<file path="src/rtl/pio_pkg.sv">
// Shared definitions for the PIO arbiter / keyboard scanner.
// Port selects on {CDSEL,BASEL} and the scan sequencer states.
package pio_pkg;

  localparam logic [1:0] SEL_AD = 2'b00;
  localparam logic [1:0] SEL_BD = 2'b01;
  localparam logic [1:0] SEL_AC = 2'b10;
  localparam logic [1:0] SEL_BC = 2'b11;

  typedef enum logic [2:0] {
    S_IDLE,
    S_WROW,
    S_SETTLE,
    S_RDCOL,
    S_RESTORE
  } scan_state_t;

endpackage

</file>
<file path="src/rtl/pio_key_matrix.sv">
// Row-indexed key matrix: 16x8 registers, one write port,
// one combinational read port returning FF outside ROWS.
module pio_key_matrix #(
  parameter int ROWS = 10
)(
  input  logic       CLK,
  input  logic       RST_n,
  input  logic       we,
  input  logic [3:0] waddr,
  input  logic [7:0] wdata,
  input  logic [3:0] raddr,
  output logic [7:0] rdata
);

  logic [7:0] mem [16];

  always_ff @(posedge CLK or negedge RST_n) begin
    if (!RST_n) begin
      for (int i = 0; i < 16; i++) mem[i] <= 8'hFF;
    end else if (we) begin
      mem[waddr] <= wdata;
    end
  end

  assign rdata = (int'(raddr) >= ROWS) ? 8'hFF : mem[raddr];

endmodule

</file>
<file path="src/rtl/pio_scan_arb.sv">
// Shares the z8420 PIO bus between the CPU and a keyboard scanner.
// CPU always wins; port A is shadowed and restored after each frame.
module pio_scan_arb
  import pio_pkg::*;
#(
  parameter int ROWS     = 10,
  parameter int SETTLE   = 4,
  parameter int SCAN_GAP = 1000
)(
  input  logic       CLK,
  input  logic       RST_n,
  input  logic       ENA,
  input  logic       CPU_CE,
  input  logic       CPU_RD_n,
  input  logic       CPU_WR_n,
  input  logic       CPU_BASEL,
  input  logic       CPU_CDSEL,
  input  logic [7:0] CPU_DI,
  output logic [7:0] CPU_DO,
  output logic       PIO_CE,
  output logic       PIO_RD_n,
  output logic       PIO_WR_n,
  output logic       PIO_BASEL,
  output logic       PIO_CDSEL,
  output logic [7:0] PIO_DI,
  input  logic [7:0] PIO_DO,
  input  logic       SCAN_EN,
  input  logic [3:0] KEY_ROW,
  output logic [7:0] KEY_COL,
  output logic       SCAN_DONE
);

  localparam int GW = (SCAN_GAP > 1) ? $clog2(SCAN_GAP) : 1;
  localparam int SW = (SETTLE > 0) ? $clog2(SETTLE + 1) : 1;
  localparam logic [GW-1:0] GAP_MAX = GW'(SCAN_GAP - 1);
  localparam logic [SW-1:0] SET_MAX = SW'(SETTLE - 1);
  localparam logic [3:0]    ROW_MAX = 4'(ROWS - 1);

  scan_state_t   state;
  logic [GW-1:0] gap;
  logic [SW-1:0] settle;
  logic [3:0]    row;
  logic [7:0]    shadow;
  logic          done;

  logic       cpu_active;
  logic       scan_req;
  logic       grant;
  logic       shadow_we;
  logic       mat_we;
  logic [1:0] scan_sel;
  logic [7:0] scan_di;

  assign cpu_active = ~CPU_CE & (~CPU_RD_n | ~CPU_WR_n);
  assign scan_req   = state inside {S_WROW, S_RDCOL, S_RESTORE};
  assign grant      = ENA & ~cpu_active & scan_req;
  assign shadow_we  = ENA & ~CPU_CE & ~CPU_WR_n &
                      ({CPU_CDSEL, CPU_BASEL} == SEL_AD);
  assign mat_we     = grant & (state == S_RDCOL);

  assign scan_sel = (state == S_RDCOL) ? SEL_BD : SEL_AD;
  assign scan_di  = (state == S_WROW)    ? {shadow[7:4], row} :
                    (state == S_RESTORE) ? shadow : 8'h00;

  assign CPU_DO    = PIO_DO;
  assign SCAN_DONE = done;

  // Address/data stay on the bus while a scanner op is stalled;
  // only the strobes wait for the grant.
  always_comb begin
    PIO_CE    = 1'b1;
    PIO_RD_n  = 1'b1;
    PIO_WR_n  = 1'b1;
    PIO_BASEL = 1'b0;
    PIO_CDSEL = 1'b0;
    PIO_DI    = 8'h00;
    if (cpu_active) begin
      PIO_CE    = CPU_CE;
      PIO_RD_n  = CPU_RD_n;
      PIO_WR_n  = CPU_WR_n;
      PIO_BASEL = CPU_BASEL;
      PIO_CDSEL = CPU_CDSEL;
      PIO_DI    = CPU_DI;
    end else if (scan_req) begin
      {PIO_CDSEL, PIO_BASEL} = scan_sel;
      PIO_DI = scan_di;
      if (ENA) begin
        PIO_CE = 1'b0;
        if (state == S_RDCOL) PIO_RD_n = 1'b0;
        else                  PIO_WR_n = 1'b0;
      end
    end
  end

  always_ff @(posedge CLK or negedge RST_n) begin
    if (!RST_n) begin
      state  <= S_IDLE;
      gap    <= '0;
      settle <= '0;
      row    <= 4'd0;
      shadow <= 8'h00;
      done   <= 1'b0;
    end else begin
      if (shadow_we) shadow <= CPU_DI;
      if (ENA) begin
        done <= 1'b0;
        unique case (state)
          S_IDLE: begin
            if (gap == GAP_MAX) begin
              if (SCAN_EN) begin
                row   <= 4'd0;
                state <= S_WROW;
              end
            end else begin
              gap <= gap + 1'b1;
            end
          end
          S_WROW: begin
            if (grant) begin
              settle <= '0;
              state  <= S_SETTLE;
            end
          end
          S_SETTLE: begin
            if (settle == SET_MAX) state <= S_RDCOL;
            else                   settle <= settle + 1'b1;
          end
          S_RDCOL: begin
            if (grant) begin
              if (row == ROW_MAX || !SCAN_EN) begin
                state <= S_RESTORE;
              end else begin
                row   <= row + 4'd1;
                state <= S_WROW;
              end
            end
          end
          S_RESTORE: begin
            if (grant) begin
              done  <= 1'b1;
              gap   <= '0;
              state <= S_IDLE;
            end
          end
          default: state <= S_IDLE;
        endcase
      end
    end
  end

  pio_key_matrix #(.ROWS(ROWS)) u_matrix (
    .CLK   (CLK),
    .RST_n (RST_n),
    .we    (mat_we),
    .waddr (row),
    .wdata (PIO_DO),
    .raddr (KEY_ROW),
    .rdata (KEY_COL)
  );

endmodule

</file>
<file path="config.mk">
export PLATFORM = ihp-sg13g2
export DESIGN_NAME = pio_scan_arb
export DESIGN_NICKNAME = d
export VERILOG_FILES = /design/src/rtl/pio_pkg.sv /design/src/rtl/pio_key_matrix.sv /design/src/rtl/pio_scan_arb.sv
export SDC_FILE = /design/constraint.sdc
export NUM_CORES = 1
export LEC_CHECK = 0
export ABC_AREA = 1
export ABC_CLOCK_PERIOD_IN_PS = 2050
export BUFFER_PORTS_ARGS = -buffer_cell sg13g2_buf_2
export CAP_MARGIN = 10
export CORE_MARGIN = 22
export CORE_UTILIZATION = 50
export DETAILED_ROUTE_END_ITERATION = 6
export GPL_TIMING_DRIVEN = 0
export MAX_ROUTING_LAYER = Metal4
export PLACE_DENSITY = 0.73
export RECOVER_POWER = 100
export SYNTH_ARGS = -nofsm -noshare
export SYNTH_HDL_FRONTEND = slang
export SYNTH_SLANG_ARGS = --single-unit
</file>
<file path="constraint.sdc">
create_clock -name CLK -period 2.05 [get_ports CLK]
set_clock_uncertainty 0.1 [all_clocks]
set_input_delay 0.205 -clock CLK [delete_from_list [all_inputs] [get_ports CLK]]
set_output_delay 0.205 -clock CLK [all_outputs]
set_load 0.005 [all_outputs]
</file>
==> impl_metrics.yaml, run 1 <==
layout:
  drive_above_1_share: 0.05687
  post-route-util: 0.5794
  area_growth_syn_to_layout_pct: 14.89
  register_area_mm2: 0.005340
  num-nets-final: 872
  multi_input_area_mm2: 0.004433
  diodes: 0
  n_fill_cell: 1165
drt:
  routedWlPerCell_um: 27.44
  ant_nets: 0
  drtPass1Iterations: 5
  vias: 5416
  wl_metal3_um: 9845
  wirelength_metal2_um: 12110
  first_iter_violations: 372
  drcViolationCount: 0
  dr_wl_metal4_um: 1200
  vias_per_cell: 6.417
  wl_um: 23160
clock_tree:
  cts_root_buf: "buf_8"
  clock_path_buffers: 2
  cts_htree_levels: 4
  cts_tree: "done"
  cts_resized: 0
  numCtsBuffers: 17
  cts_num_sinks: 109
  clk_pin_slew_ns: 0.03
  clk_latency_ns: 0.30
global_routing:
  antenna_found_initial: 0
  grt_pass1_vias: 5429
  gr-total-overflow: 0
  grt_max_degree: 17
  grt_pass1_wl_um: 36220
  grt_usage: 0.1222
timing:
  tightest_slew_ns: 0.4411
  setup_viol: 0
  fin_crit_ns: 1.878
  fanout_violations: 1
  tns_ns: 0
  relSlewSlack: 0.8241
  period_share: 0.9161
  max_clock_freq_ghz: 0.5325
  rsz0062_at_grt: "no"
  hold_viol: 0
  whs_ns: 0.01141
  slew_violations: 0
die:
  start_util: 0.5043
  rows: 38
  die_h_um: 188.7
  die_x_um: 188.7
  core_mm2: 0.02075
  io_pins: 59
  die-area_mm2: 0.03560
  nWellTaps: 0
logic_synthesis:
  synth_top_area_frac: 0.5103
  synthCells: 717
  netlist_top_cells_area: "dfrbpq_1 (51%), nand2_1 (10%), o21ai_1 (8.0%), nand2b_1 (6.2%), nand3_1 (6.2%)"
  ys_seq_elements: 109
  ys_seq_area_frac: 0.5103
  synth.largest_area_cell: "dfrbpq_1"
  postSynthNetCount: 746
  synth_area_mm2: 0.01047
  yosysMostFrequentCell: "nand2_1"
  yosysUniqueCellTypes: 26
  synth_flop_cell: "dfrbpq_1"
  ys_warn_count: 1
  syn_avg_cell_area_um2: 14.60
  synth_common_cells: "nand2_1 (146), dfrbpq_1 (109), o21ai_1 (92)"
power:
  p_leak_nw: 603.6
  power.density_mw_per_mm2: 430.2
  ir_worst_vdd_mv: 3.334
critical_path:
  critical-path-max-stage-delay_ns: 0.23
  required_ns: 2.11
  worstPathCellList: "inv_4, nand3_1, buf_4, buf_1, nor3_2, nand2_2, nor2_2, nand2_1, buf_1, buf_1, o21ai_1"
  path_class: "reg -> reg"
  start_kind: "flip-flop"
  arrival_ns: 1.93
  worst-path-max-fanout: 8
  critPathSlowestCell: "dfrbpq_1"
  crit_path_frequent_cell: "buf_1"
  end_kind: "flip-flop"
run_status:
  violations: "max-fanout violations"
  status: "finished, violations left"
placed_design:
  place.gp.congestion: 0.6824
  dp_hpwl_um: 18060
  io_buffers: 47
flow_run:
  cap_violations: 0
min_path:
  hp-class: "in -> reg"
## per-stage QoR
step	instance area, µm²	cells	setup slack [ns]	total power [W]
2_1_floorplan	10470	717	0.7597	0.003260
3_3_place_gp	10890	764	0.1696	0.003386
3_5_place_dp	11290	819	0.1572	0.003424
4_1_cts	12140	844	0.1720	0.005199
5_1_grt	12020	844	0.01444	0.005319
6_report	12020	844	0.1721	0.005173
## registers in the layout (all words and copies together), names as in the netlist
signal        count
settle            3
SCAN_DONE         1
row               4
shadow            8
u_matrix.mem     80
state             3
gap              10
## cell usage in the layout, fill, tap and decap left out
cell,Yosys,final
a21o_1,1,1
a21oi_1,34,35
a22oi_1,12,12
and2_1,8,8
buf_1,38,132
buf_16,0,16
buf_2,3,16
buf_4,8,3
buf_8,1,2
dfrbpq_1,109,109
dlygate4sd3_1,0,5
inv_1,41,44
inv_4,1,1
mux2_1,4,4
nand2_1,146,149
nand2_2,9,6
nand2b_1,71,71
nand3_1,71,71
nand3b_1,1,1
nand4_1,1,1
nor2_1,47,47
nor2_2,2,2
nor2b_1,3,3
nor3_1,9,9
nor3_2,2,2
o21ai_1,92,92
xor2_1,2,2
## path summary, 6_finish.rpt
kind | cells after the start | end | start | slack (ns)
worst max-delay path | 11 | u_matrix.mem[83] | state[2] | 0.17
worst min-delay path | 2 | u_matrix.mem[80] | PIO_DO[0] | 0.01
worst max register to register | 11 | u_matrix.mem[83] | state[2] | 0.17
worst min register to register | 1 | settle[2] | settle[2] | 0.18
max in group asynchronous | 5 | gap[9] | RST_n | 1.04
min in group asynchronous | 2 | u_matrix.mem[126] | RST_n | 0.24
## where the power goes
part           internal (W)  switching (W)
clock               0.00117       0.000601
sequential          0.00300      0.0000514
combinational      0.000134       0.000215
total               0.00431       0.000867
## critical path: cells and delay by family (launching register included)
family | cells | cell delay (ns)
AO/OA/AOI/OAI | 1 | 0.13
AND/OR/NAND/NOR | 5 | 0.69
flip-flops | 1 | 0.23
buffers and inverters | 5 | 0.58
## timing repair
item	CTS	global route
hold buffers	5	0
setup buffers	0	0
hold endpoints to repair	5	0
## routing by layer
metal / track usage / share of wire / vias to the layer above
Metal5: - / 0 / -
Metal4: 0.004397 / 0.052 / 0
Metal3: 0.1298 / 0.43 / 178
Metal2: 0.2302 / 0.52 / 2551
Metal1: - / - / 2687
## cell families after synthesis
group / synth area share
AND/OR/NAND/NOR: 0.2911
AO/OA/AOI/OAI: 0.1243
flip-flops: 0.5103
buffers and inverters: 0.06467
multiplexers: 0.006935
XOR/XNOR: 0.002774
## final cells by class
class                      count  area share
buffer                        50     0.03335
sequential                   109      0.4441
clock buffer                  17     0.06232
multi-input combinational    516      0.3686
inverter                      42     0.01947
clock inverter                 3    0.001358
timing repair buffer         107     0.07077
No activity file was read; power rests on OpenSTA's default activity.
==> run 2: changes to the inputs <==
Settings changed: ABC_CLOCK_PERIOD_IN_PS 2050 to 2200, CELL_PAD_IN_SITES_DETAIL_PLACEMENT set to 0, CELL_PAD_IN_SITES_GLOBAL_PLACEMENT set to 1, CORE_UTILIZATION 50 to 48, PLACE_DENSITY 0.73 to not set, PLACE_DENSITY_LB_ADDON set to 0.1.
Clock period 2.05 ns to 2.2 ns, I/O delays scaled along.
==> run 2 against run 1 <==
  * Register-to-register slack better by 0.14 ns
  * Via count shrank 1.5%
  * Combinational power fell by 6.3%
  * Sequential cell count unchanged
  * Global-route usage decreased by 0.054 points
  * First-iteration DRC count shrank 20%
  * Die area rose by 3.2%
  * The run still ends with max-fanout violations unresolved
  * Core utilization shrank 1.1 points
==> impl_metrics.yaml, run 2 (synthesized netlist as in run 1, its figures left out) <==
clock_tree:
  cts_num_sinks: 109
  cts_resized: 0
  cts_root_buf: "buf_8"
  numCtsBuffers: 17
  cts_htree_levels: 4
  clk_pin_slew_ns: 0.03
  cts_tree: "done"
  clock_path_buffers: 2
  clk_latency_ns: 0.30
global_routing:
  grt_max_degree: 17
  grt_usage: 0.1217
  grt_pass1_wl_um: 35950
  antenna_found_initial: 0
  gr-total-overflow: 0
  grt_pass1_vias: 5379
run_status:
  status: "finished, violations left"
  violations: "max-fanout violations"
drt:
  routedWlPerCell_um: 27.61
  wl_metal3_um: 9742
  top_layer: "Metal4"
  wirelength_metal2_um: 12050
  wl_um: 23360
  drcViolationCount: 0
  ant_nets: 0
  dr_wl_metal4_um: 1564
  first_iter_violations: 299
  vias: 5333
  drtPass1Iterations: 5
  vias_per_cell: 6.304
layout:
  num-nets-final: 874
  multi_input_area_mm2: 0.004411
  regMostFlops: "u_matrix.mem"
  area_growth_syn_to_layout_pct: 14.94
  diodes: 0
  top_regs: "u_matrix.mem (80), gap (10), shadow (8)"
  n_fill_cell: 1191
  register_area_mm2: 0.005340
  largest_register_ff_count: 80
  final_cell_mix: "nand2_1 (154), buf_1 (129), dfrbpq_1 (109)"
  drive_above_1_share: 0.05319
  layout_commonest_cell: "nand2_1"
power:
  switchingPower_w: 0.0008117
  pwr-share-comb: 0.068
  p_clk_frac: 0.344
  power.density_mw_per_mm2: 401.2
  switching_share: 0.1682
  p_leak_nw: 629.8
  internal-power_w: 0.004014
  seq_power_share: 0.589
  ir_worst_vdd_mv: 11.11
flow_run:
  cap_violations: 0
die:
  die_h_um: 191.7
  rows: 38
  io_pins: 59
  nWellTaps: 0
  core_mm2: 0.02117
  die_x_um: 191.7
  die-area_mm2: 0.03673
  start_util: 0.4944
critical_path:
  path_class: "reg -> reg"
  start_kind: "flip-flop"
  critPathSlowestCell: "nand2_1"
  end_kind: "flip-flop"
  crit_path_frequent_cell: "buf_4"
  worstPathCellList: "inv_1, nand3_1, buf_4, nor3_2, nand2_2, nor2_2, nand2_1, buf_4, buf_1, o21ai_1"
  required_ns: 2.26
  crit_family: "simple AND/OR/NAND/NOR gates"
  worst-path-max-fanout: 8
  critical-path-max-stage-delay_ns: 0.26
  arrival_ns: 1.95
  path_buf_inv: 4
timing:
  relSlewSlack: 0.7991
  hold_viol: 0
  period_share: 0.8580
  setup_viol: 0
  setup_ws_ns: 0.3123
  fanout_violations: 1
  max_clock_freq_ghz: 0.5297
  rsz0062_at_grt: "no"
  tns_ns: 0
  slew_violations: 0
  tightest_slew_ns: 0.5038
  fin_crit_ns: 1.888
placed_design:
  dp_hpwl_um: 18370
  place.gp.congestion: 0.6729
  io_buffers: 47
  pre_cts_ws_ns: 0.4339
min_path:
  hp-class: "in -> reg"
[run 2: cell count changes in the layout (fill, tap and decap cells not counted)]
cell | before | now
buf_1 | 132 | 129
buf_2 | 16 | 18
buf_4 | 3 | 6
buf_8 | 2 | 1
dlygate4sd3_1 | 5 | 6
inv_1 | 44 | 45
inv_4 | 1 | 0
nand2_1 | 149 | 154
nand2_2 | 6 | 1
nor2_1 | 47 | 48
nor2_2 | 2 | 1
[run 2: per-layer routing]
| metal | vias up | GRT usage |
|---|---|---|
| Metal5 | - | - |
| Metal4 | 0 | 0.005877 |
| Metal3 | 189 | 0.1290 |
| Metal2 | 2454 | 0.2281 |
| Metal1 | 2690 | - |
[run 2: worst reg2reg max path, stage delays in order (launching register included)]
cell	delay, ns
dfrbpq_1	0.22
inv_1	0.13
nand3_1	0.11
buf_4	0.11
nor3_2	0.21
nand2_2	0.10
nor2_2	0.10
nand2_1	0.26
buf_4	0.16
buf_1	0.14
o21ai_1	0.13
[run 2: metrics by stage]
stage / util / hold slack (ns) / power (W) / cell area (µm²) / cells
after floorplan: - / 0.1581 / 0.003038 / 10470 / 717
after global placement: 0.5146 / 0.1671 / 0.003163 / 10890 / 764
after detailed placement: 0.5338 / 0.1690 / 0.003192 / 11300 / 820
after CTS: 0.5738 / 0.00006889 / 0.004856 / 12150 / 845
after global routing: 0.5683 / 0.002843 / 0.004961 / 12030 / 846
final: 0.5683 / 0.01715 / 0.004827 / 12030 / 846
[run 2: power groups by stage]
stage               Clock [W]  Combinational, W  Sequential [W]
detailed placement          0          0.000326         0.00287
global route          0.00175          0.000364         0.00285
global placement            0          0.000294         0.00287
CTS                   0.00168          0.000333         0.00284
finish                0.00166          0.000327         0.00284
floorplan                   0          0.000184         0.00285
[run 2: path summary, 6_finish.rpt]
check	start	end	depth (start not counted)	slack, ns
worst max-delay path	state[2]	u_matrix.mem[122]	10	0.31
worst min-delay path	CPU_DI[7]	shadow[7]	3	0.02
worst max register to register	state[2]	u_matrix.mem[122]	10	0.31
worst min register to register	settle[2]	settle[2]	1	0.18
max in group asynchronous	RST_n	u_matrix.mem[60]	6	0.87
min in group asynchronous	RST_n	state[0]	3	0.30
[run 2: what timing repair did]
item	in CTS	in global routing
hold endpoints to repair	5	1
hold buffers	5	1
setup buffers	0	0
[run 2: area by class of cell]
type | count | area share
flip-flops and latches | 109 | 0.4439
clock buffers | 17 | 0.06229
repair buffers | 109 | 0.07285
multi-input cells | 516 | 0.3667
inverters | 42 | 0.01900
plain buffers | 50 | 0.03394
clock inverters | 3 | 0.001357
==> run 3: changes to the inputs <==
--- a/config.mk
+++ b/config.mk
@@ -10,3 +10,3 @@
 export BUFFER_PORTS_ARGS = -buffer_cell sg13g2_buf_2
-export CAP_MARGIN = 10
+export CAP_MARGIN = 20
 export CELL_PAD_IN_SITES_DETAIL_PLACEMENT = 0
==> constraint.sdc (replaced) <==
create_clock -name CLK -period 2.2 [get_ports CLK]
set_clock_uncertainty 0.1 [all_clocks]
set_input_delay 0.33 -clock CLK [delete_from_list [all_inputs] [get_ports CLK]]
set_output_delay 0.33 -clock CLK [all_outputs]
set_load 0.005 [all_outputs]
==> run 3 against run 2 <==
  * The flow still finishes with violations (max-fanout violations)
  * Fmax down 4.7%
  * Setup slack worse by 0.092 ns
  * Register-to-register slack worse by 0.09 ns
  * Core utilization down 0.30 points
  * Clock-buffer cell count unchanged
  * Critical path depth unchanged
  * Non-clock buffer count down 6
  * Total power about the same
==> impl_metrics.yaml, run 3 (synthesized netlist as in run 1, its figures left out) <==
layout:
  top_regs: "u_matrix.mem (80), gap (10), shadow (8)"
  num-nets-final: 868
  area_growth_syn_to_layout_pct: 14.34
  layout_commonest_cell: "nand2_1"
  regMostFlops: "u_matrix.mem"
  n_fill_cell: 1188
  diodes: 0
  final_cell_mix: "nand2_1 (147), buf_1 (128), dfrbpq_1 (109)"
  largest_register_ff_count: 80
  drive_above_1_share: 0.06429
drt:
  wl_metal3_um: 9799
  drtPass1Iterations: 5
  wirelength_metal2_um: 12060
  vias: 5284
  first_iter_violations: 284
  routedWlPerCell_um: 27.69
  wl_um: 23260
  vias_per_cell: 6.290
  dr_wl_metal4_um: 1397
  drcViolationCount: 0
  ant_nets: 0
global_routing:
  grt_usage: 0.1212
  grt_max_degree: 17
  antenna_found_initial: 0
  grt_pass1_vias: 5376
  grt_pass1_wl_um: 35820
  gr-total-overflow: 0
critical_path:
  end_kind: "flip-flop"
  start_kind: "flip-flop"
  required_ns: 2.27
  arrival_ns: 2.05
  path_class: "reg -> reg"
  worst-path-max-fanout: 8
timing:
  setup_viol: 0
  period_share: 0.8999
  rsz0062_at_grt: "no"
  max_clock_freq_ghz: 0.5051
  relSlewSlack: 0.7982
  slew_violations: 0
  fanout_violations: 1
  hold_viol: 0
  tightest_slew_ns: 0.5061
  fin_crit_ns: 1.980
  tns_ns: 0
die:
  core_mm2: 0.02117
  die_x_um: 191.7
  die_h_um: 191.7
  nWellTaps: 0
  die-area_mm2: 0.03673
  start_util: 0.4944
  rows: 38
  io_pins: 59
clock_tree:
  numCtsBuffers: 17
  clk_pin_slew_ns: 0.03
  clk_latency_ns: 0.30
  clock_path_buffers: 2
  cts_root_buf: "buf_8"
  cts_resized: 0
  cts_num_sinks: 109
  cts_tree: "done"
  post-cts-setup-buffer-count: 0
  cts_htree_levels: 4
  ctsHoldBuffers: 0
placed_design:
  place.gp.congestion: 0.6729
  dp_hpwl_um: 18370
  io_buffers: 47
power:
  ir_worst_vdd_mv: 27.55
  p_leak_nw: 632.8
  p_total_w: 0.004823
  power.density_mw_per_mm2: 403.1
run_status:
  status: "finished, violations left"
  violations: "max-fanout violations"
min_path:
  hp-class: "in -> reg"
flow_run:
  cap_violations: 0
==> run 3: cell type report <==
class / instances / area (µm²) / area share
flip-flops and latches: 109 / 5340 / 0.4462
clock buffers: 17 / 749.3 / 0.06262
multi-input cells: 516 / 4433 / 0.3704
plain buffers: 50 / 415.5 / 0.03472
repair buffers: 103 / 778.4 / 0.06505
inverters: 42 / 234.1 / 0.01956
clock inverters: 3 / 16.33 / 0.001365
==> run 3: layer usage <==
layer	GRT usage	vias to the layer above	part of all wire
Metal4	0.005877	0	0.060
Metal2	0.2261	2435	0.52
Metal1	-	2678	-
Metal3	0.1292	171	0.42
Metal5	-	-	0
==> run 3: critical path, stage by stage, from the launching register on <==
cell and delay (ns):
dfrbpq_1 0.17, buf_1 0.13, nand3_1 0.13, buf_4 0.10, nor3_1 0.35, nand2_2 0.13, nor2_2 0.15, nand2_2 0.17
buf_4 0.13, buf_1 0.14, o21ai_1 0.13
==> run 3: final timing paths <==
check / startpoint / endpoint / cells after the start / slack (ns)
setup / recovery: state[1] / u_matrix.mem[117] / 10 / 0.22
hold / removal: PIO_DO[1] / u_matrix.mem[89] / 2 / 0.11
setup reg to reg: state[1] / u_matrix.mem[117] / 10 / 0.22
hold reg to reg: settle[2] / settle[2] / 1 / 0.18
max in group asynchronous: RST_n / u_matrix.mem[60] / 6 / 0.76
min in group asynchronous: RST_n / state[0] / 3 / 0.41
==> run 3: where the power goes <==
part,internal (W),total [W],switching (W)
clock,0.00109,0.00166,0.000568
sequential,0.00279,0.00284,0.0000471
combinational,0.000121,0.000319,0.000199
==> run 3: stage by stage <==
| stage | cells | hold slack [ns] | utilization | setup slack (ns) | instance area [µm²] |
|---|---|---|---|---|---|
| final | 840 | 0.1147 | 0.5653 | 0.2202 | 11970 |
| after global routing | 840 | 0.1026 | 0.5653 | 0.04963 | 11970 |
| after detailed placement | 820 | 0.1690 | 0.5338 | 0.2605 | 11300 |
| after floorplan | 717 | 0.1581 | - | 0.7437 | 10470 |
| after global placement | 764 | 0.1671 | 0.5146 | 0.1371 | 10890 |
| after CTS | 840 | 0.09831 | 0.5699 | 0.2201 | 12060 |
